`src/rtl/seg_display_mux_if.sv`:
```
// ---------------------------------------------------------------------------
// seg_display_mux_if
//   Bundle of the display-multiplexer data/control signals.
//
//   value       4*NUM_DIGITS  hex value, nibble i -> digit i (digit 0 rightmost)
//   load        1             single-cycle strobe capturing value
//   digit_mask  NUM_DIGITS    bit i = 1 enables digit i
//   lz_blank    1             1 enables leading-zero blanking
//   out7        7             active-low segments {g,f,e,d,c,b,a}
//   en_out      NUM_DIGITS    active-low digit enables
//   frame_done  1             one-cycle pulse at each scan-frame boundary
//
//   master: the client that supplies the value and observes the display pins.
//   slave : the multiplexer itself.
// ---------------------------------------------------------------------------
interface seg_display_mux_if #(
    parameter int NUM_DIGITS = 8
);
    logic [4*NUM_DIGITS-1:0] value;
    logic                    load;
    logic [NUM_DIGITS-1:0]   digit_mask;
    logic                    lz_blank;
    logic [6:0]              out7;
    logic [NUM_DIGITS-1:0]   en_out;
    logic                    frame_done;

    modport master (
        output value, load, digit_mask, lz_blank,
        input  out7, en_out, frame_done
    );

    modport slave (
        input  value, load, digit_mask, lz_blank,
        output out7, en_out, frame_done
    );
endinterface

```
`src/rtl/seg_display_mux.sv`:
```
// ---------------------------------------------------------------------------
// seg_display_mux
//   Time-multiplexed driver for a common-anode style hex display.
//   A prescaler lights each digit for REFRESH_DIV cycles; the digit index
//   walks 0..NUM_DIGITS-1. The displayed value is double-buffered: a load
//   goes into a pending register and is only promoted to the active register
//   at the end of a scan frame, so a frame never shows a mix of two values.
//
//   Parameters
//     NUM_DIGITS   number of digits, 1..16
//     REFRESH_DIV  clk cycles per digit, >= 1
//
//   Ports
//     clk    single clock, rising edge
//     rst    asynchronous, active-low reset (0 = reset)
//     disp   seg_display_mux_if.slave: value/load/digit_mask/lz_blank in,
//            out7/en_out/frame_done out (all outputs registered)
// ---------------------------------------------------------------------------
module seg_display_mux #(
    parameter int NUM_DIGITS  = 8,
    parameter int REFRESH_DIV = 100000
) (
    input  logic              clk,
    input  logic              rst,
    seg_display_mux_if.slave  disp
);

    localparam int PW = (REFRESH_DIV > 1) ? $clog2(REFRESH_DIV) : 1;
    localparam int IW = (NUM_DIGITS > 1) ? $clog2(NUM_DIGITS) : 1;
    localparam int VW = 4 * NUM_DIGITS;

    localparam logic [PW-1:0] PRESC_MAX = PW'(REFRESH_DIV - 1);
    localparam logic [IW-1:0] IDX_MAX   = IW'(NUM_DIGITS - 1);

    // -----------------------------------------------------------------------
    // State
    // -----------------------------------------------------------------------
    logic [PW-1:0]         presc_reg,   presc_next;
    logic [IW-1:0]         index_reg,   index_next;
    logic [VW-1:0]         pending_reg, pending_next;
    logic [VW-1:0]         active_reg,  active_next;
    logic [6:0]            seg_reg,     seg_next;
    logic [NUM_DIGITS-1:0] en_reg,      en_next;
    logic                  frame_done_reg, frame_done_next;

    logic tick;
    logic frame_end;

    // Per-digit views of the active register.
    logic [3:0]            nibble [NUM_DIGITS];
    // nonzero_from[i] = 1 when any nibble i..NUM_DIGITS-1 is non-zero; a
    // digit is a leading zero exactly when this is 0.
    logic [NUM_DIGITS-1:0] nonzero_from;

    logic [3:0] cur_nibble;
    logic       blanked;
    logic       shown;

    // -----------------------------------------------------------------------
    // Hex to active-low 7-segment code, {g,f,e,d,c,b,a}
    // -----------------------------------------------------------------------
    function automatic logic [6:0] hex_to_seg(input logic [3:0] nib);
        logic [6:0] seg;
        case (nib)
            4'h0:    seg = 7'h40;
            4'h1:    seg = 7'h79;
            4'h2:    seg = 7'h24;
            4'h3:    seg = 7'h30;
            4'h4:    seg = 7'h19;
            4'h5:    seg = 7'h12;
            4'h6:    seg = 7'h02;
            4'h7:    seg = 7'h78;
            4'h8:    seg = 7'h00;
            4'h9:    seg = 7'h10;
            4'hA:    seg = 7'h08;
            4'hB:    seg = 7'h03;
            4'hC:    seg = 7'h46;
            4'hD:    seg = 7'h21;
            4'hE:    seg = 7'h06;
            default: seg = 7'h0E;
        endcase
        return seg;
    endfunction

    generate
        for (genvar gi = 0; gi < NUM_DIGITS; gi++) begin : g_digit
            assign nibble[gi]       = active_reg[4*gi +: 4];
            assign nonzero_from[gi] = |active_reg[VW-1:4*gi];
        end
    endgenerate

    // -----------------------------------------------------------------------
    // Scan timing and double buffer
    // -----------------------------------------------------------------------
    always_comb begin
        tick      = (presc_reg == PRESC_MAX);
        frame_end = tick && (index_reg == IDX_MAX);

        presc_next = tick ? '0 : presc_reg + PW'(1);

        index_next = index_reg;
        if (tick) begin
            index_next = (index_reg == IDX_MAX) ? '0 : index_reg + IW'(1);
        end

        // A load coinciding with the frame boundary goes straight to the
        // active register so it is not delayed by a whole frame.
        pending_next = disp.load ? disp.value : pending_reg;
        active_next  = active_reg;
        if (frame_end) begin
            active_next = disp.load ? disp.value : pending_reg;
        end

        frame_done_next = frame_end;
    end

    // -----------------------------------------------------------------------
    // Digit decode for the current index (registered below, so outputs lag
    // the index by one cycle and no input reaches an output combinationally)
    // -----------------------------------------------------------------------
    always_comb begin
        cur_nibble = nibble[index_reg];
        blanked    = disp.lz_blank && (index_reg != '0) && !nonzero_from[index_reg];
        shown      = disp.digit_mask[index_reg] && !blanked;

        seg_next = 7'h7F;
        en_next  = '1;
        if (shown) begin
            seg_next           = hex_to_seg(cur_nibble);
            en_next[index_reg] = 1'b0;
        end
    end

    always_ff @(posedge clk or negedge rst) begin
        if (!rst) begin
            presc_reg      <= '0;
            index_reg      <= '0;
            pending_reg    <= '0;
            active_reg     <= '0;
            seg_reg        <= 7'h7F;
            en_reg         <= '1;
            frame_done_reg <= 1'b0;
        end else begin
            presc_reg      <= presc_next;
            index_reg      <= index_next;
            pending_reg    <= pending_next;
            active_reg     <= active_next;
            seg_reg        <= seg_next;
            en_reg         <= en_next;
            frame_done_reg <= frame_done_next;
        end
    end

    assign disp.out7       = seg_reg;
    assign disp.en_out     = en_reg;
    assign disp.frame_done = frame_done_reg;

endmodule

```
`src/flat_wrapper.sv`:
```
// flat-port wrapper written by rule: the top's interface ports become plain ports
module seg_display_mux_flat 
#(
    parameter int NUM_DIGITS  = 8,
    parameter int REFRESH_DIV = 100000
)
  (clk, rst, disp_value, disp_load, disp_digit_mask, disp_lz_blank, disp_out7, disp_en_out, disp_frame_done);
  seg_display_mux_if #(.NUM_DIGITS(NUM_DIGITS)) disp_i ();
  input  logic clk;
  input  logic rst;
  input wire logic [$bits(disp_i.value)-1:0] disp_value;
  input wire logic [$bits(disp_i.load)-1:0] disp_load;
  input wire logic [$bits(disp_i.digit_mask)-1:0] disp_digit_mask;
  input wire logic [$bits(disp_i.lz_blank)-1:0] disp_lz_blank;
  output wire logic [$bits(disp_i.out7)-1:0] disp_out7;
  output wire logic [$bits(disp_i.en_out)-1:0] disp_en_out;
  output wire logic [$bits(disp_i.frame_done)-1:0] disp_frame_done;
  assign disp_i.value = disp_value;
  assign disp_i.load = disp_load;
  assign disp_i.digit_mask = disp_digit_mask;
  assign disp_i.lz_blank = disp_lz_blank;
  assign disp_out7 = disp_i.out7;
  assign disp_en_out = disp_i.en_out;
  assign disp_frame_done = disp_i.frame_done;
  seg_display_mux #(.NUM_DIGITS(NUM_DIGITS), .REFRESH_DIV(REFRESH_DIV)) u_core (.clk(clk), .rst(rst), .disp(disp_i));
endmodule
```
`config.mk`:
```
export PLATFORM = asap7
export DESIGN_NAME = seg_display_mux_flat
export DESIGN_NICKNAME = d
export VERILOG_FILES = /design/src/rtl/seg_display_mux_if.sv /design/src/rtl/seg_display_mux.sv /design/src/flat_wrapper.sv
export SDC_FILE = /design/constraint.sdc
export NUM_CORES = 1
export LEC_CHECK = 0
export BUFFER_PORTS_ARGS = -buffer_cell BUFx2_ASAP7_75t_R
export CAP_MARGIN = 10
export CORE_MARGIN = 1.2
export CORE_UTILIZATION = 42
export CORNER = WC
export DETAILED_ROUTE_END_ITERATION = 12
export PLACE_DENSITY = 0.61
export SYNTH_ARGS = -nofsm -noshare
export SYNTH_HDL_FRONTEND = slang
export SYNTH_SLANG_ARGS = --single-unit
```
`constraint.sdc`:
```
# times in ps, capacitances in fF
create_clock -name clk -period 1490 [get_ports clk]
set_input_delay 149 -clock clk [delete_from_list [all_inputs] [get_ports clk]]
set_output_delay 149 -clock clk [all_outputs]
set_load 2 [all_outputs]
```
==> key figures <==
Run status
  – Status: finished clean

Yosys
  – Cell area after synthesis: 69.50 um2
  – Yosys warning total: 1
  – Main combinational cell family by area after synthesis: simple AND/OR/NAND/NOR gates
  – Adder-Cell Fraction of Synth Area: 0.1888%
  – Post-synthesis instance total: 448
  – Compound-Gate Fraction of Synth Area: 16.89%
  – Post-synthesis sequential area ratio: 54.54%
  – Avg Inst Size Synth: 0.1551 um2
  – Post-synthesis xor/xnor area fraction: 2.538%
  – Simple logic cell fraction of the synthesized area: 20.87%
  – Yosys cell types: 29
  – #FFs+latches synth: 100

Layout
  – Share of layout cells above drive strength 1: 27.67%
  – Antenna Cells: 0
  – Final nets: 641
  – Synthesis-to-finish area growth: 17.39%
  – Fillcell total: 845
  – Register Area: 37.91 um2
  – Multi-input gate area: 28.14 um2

Timing
  – Fmax achieved: 1.466 GHz
  – Tmin final: 682.1 ps
  – Post-route setup TNS: 0 ps
  – Final Hold Viols: 0
  – Worst Clk Skew: 7.473 ps
  – Max_slew headroom: 25.96%
  – Slew @ Worst Pin: 236.9 ps
  – Max-slew violations: 0
  – RSZ-0062 raised after global routing: false
  – # setup viols final: 0
  – Worst setup margin: 807.9 ps
  – Crit share post-route: 45.78%

CTS
  – CTS Buffer Depth: 2
  – CTS Buf Count: 9
  – Post-CTS Setup Bufs: 0
  – H-tree levels: 3
  – Post-CTS Hold Buffers: 0
  – Clock transition at path regs: 42 ps
  – Clock tree from TritonCTS: built
  – Clk Latency, worst-skew pair: 96 ps
  – Root buf cell: BUFx4
  – Clock sinks: 100
  – Post-cts gate resize count: 0

Route
  – Final WL: 1.238 mm
  – 1st-iter DRT viols: 124
  – Number of remaining DRC errors: 0
  – Vias: 4400
  – Vias/cell: 6.340
  – Drt first pass iters: 4
  – Routed len/inst: 1.784 um
  – Final ANT Viol Nets: 0

Floorplan
  – Chip width: 15.26 um
  – Ports: 60
  – Row cnt: 47
  – Std-Cell Core Area: 162.4 um2
  – Die H: 15.26 um
  – Starting Density: 42.80%
  – Die area: 233.0 um2

Worst setup path
  – Required @ worst endpoint: 1557 ps
  – FF-to-FF End: u_core.disp.out7[3]$_DFF_PN1_
  – Startpoint types: flip-flop
  – Setup crit end kind: flip-flop
  – R2r setup slk: 808 ps
  – Worst R2R Path Depth: 8
  – CP Max Fanout: 37
  – Worst EP arrival: 750 ps
  – WS Path Type: reg -> reg
  – FF-to-FF Start: u_core.index_reg[0]$_DFFE_PN0P_

GRT
  – GRT Util Overall: 6.736%
  – Largest net degree at the start of global routing: 65
  – Vias in the first global route: 4074
  – Grt total ovfl: 0
  – First-pass GRT wire length: 2.020 mm

Power
  – VDD IR-drop max: 442.1 uV
  – Static leakage power: 818.7 nW
  – P per Cell Area: 1147 nW/um2

Place
  – Hpwl dp: 904.8 um
  – Number of port buffers: 59
  – Pre-CTS setup slack: 819.3 ps
  – Final GP Congestion: 0.5719

Hold path
  – HP Class: in -> async

Flow run
  – Maxcap violations: 0
==> worst max-delay path, cell delays in order, from the launching register on <==
cell         delay [ps]
DFFASRHQNx1          86
BUFx2               115
INVx1               149
NAND2x1              40
AO32x1               41
AO221x1              76
AND3x1               72
AO221x1              39
AO21x1               29
==> power breakdown <==
group	internal, mW	switching (mW)
clock	0.0177	0.0194
sequential	0.0449	0.000834
combinational	0.00406	0.00576
total	0.0667	0.0260
==> cell usage after synthesis, drive strengths merged <==
cell type / number / area, um2
AND2: 22 / 1.925
AND3: 7 / 0.6124
AND4: 10 / 1.021
AND5: 2 / 0.2333
AO21: 48 / 4.199
AO221: 7 / 1.021
AO32: 1 / 0.1166
AO33: 1 / 0.1458
AOI21: 4 / 0.4666
AOI211: 1 / 0.1750
AOI221: 2 / 0.4082
BUF: 24 / 1.750
DFFASRHQN: 100 / 37.91
INV: 38 / 1.662
MAJ: 1 / 0.1312
NAND2: 50 / 4.374
NOR2: 36 / 3.149
NOR3: 2 / 0.3208
OA21: 35 / 3.572
OA211: 11 / 1.283
OAI21: 3 / 0.3499
OR2: 5 / 0.4666
OR3: 21 / 1.837
OR4: 3 / 0.3062
OR5: 2 / 0.2624
TIEHI: 1 / 0.04374
XNOR2: 3 / 0.4811
XOR2: 8 / 1.283
==> stage by stage <==
step | total power [mW] | util [%] | cell area (um2) | std cells | hold WS (ps)
final | 0.09355 | 50.24 | 81.59 | 694 | 79.32
after global routing | 0.09718 | 50.24 | 81.59 | 694 | 73.80
after CTS | 0.09448 | 50.24 | 81.59 | 694 | 78.10
after detailed placement | 0.05776 | 48.97 | 79.53 | 680 | 95.47
after global placement | 0.05764 | 48.97 | 79.53 | 680 | 94.35
after floorplan | 0.05397 | - | 73.83 | 547 | 90.24
==> per-layer routing <==
metal  GRT usage, %  up-vias  wire length (um)
M7                0        -                 0
M6                0        0                 0
M5            2.356        0                41
M4            2.139       38                87
M3            13.09      194               596
M2            15.52     2471               513
M1                -     1697                 -
==> layout by cell type (no fill, tap or decap) <==
cell / count
XNOR2x2: 3
OR2x2: 4
AO21x1: 48
TIEHIx1: 100
CKINVDCx5p33: 1
OA211x2: 11
AND2x2: 22
MAJx2: 1
AO33x2: 1
AOI211x1: 1
OR2x4: 1
AOI221x1: 2
AND3x1: 7
NAND2x1: 50
OR4x1: 3
NOR2x1: 36
BUFx5: 1
BUFx4: 10
AOI21x1: 4
BUFx2: 60
OR3x1: 21
BUFx10: 4
INVx3: 1
OR5x2: 2
OA21x2: 35
XOR2x2: 8
BUFx3: 1
AND4x1: 10
DFFASRHQNx1: 100
AO32x1: 1
INVx1: 37
AO221x1: 7
OAI21x1: 3
NOR3x1: 2
AND5x1: 2
==> cell type report <==
class | instances | share of cell area, %
Timing Repair Buffer | 63 | 5.736
Tap cell | 94 | 3.360
Tie cell | 100 | 5.361
Clock buffer | 13 | 2.127
Inverter | 38 | 2.073
Sequential cell | 100 | 46.46
Multi-Input combinational cell | 285 | 34.49
Clock inverter | 1 | 0.3931
==> cell families after synthesis <==
kind of cell | Yosys count
flip-flops | 100
XOR/XNOR | 11
AND/OR/NAND/NOR | 160
buffers and inverters | 62
other | 1
adder cells (fa/ha/maj) | 1
AO/OA/AOI/OAI | 113
==> how the worst max path moves through the flow <==
stage / start / end / slack [ps]
detailed placement: u_core.index_reg[0]$_DFFE_PN0P_ / u_core.disp.out7[1]$_DFF_PN1_ / 819
floorplan: u_core.presc_reg[0]$_DFF_PN0_ / u_core.presc_reg[15]$_DFF_PN0_ / 873
global placement: u_core.index_reg[0]$_DFFE_PN0P_ / u_core.disp.out7[3]$_DFF_PN1_ / 831
global route: u_core.index_reg[0]$_DFFE_PN0P_ / u_core.disp.out7[1]$_DFF_PN1_ / 783
finish: u_core.index_reg[0]$_DFFE_PN0P_ / u_core.disp.out7[3]$_DFF_PN1_ / 808
CTS: u_core.index_reg[0]$_DFFE_PN0P_ / u_core.disp.out7[3]$_DFF_PN1_ / 812
Note: power is estimated with default switching activity, not from simulation.
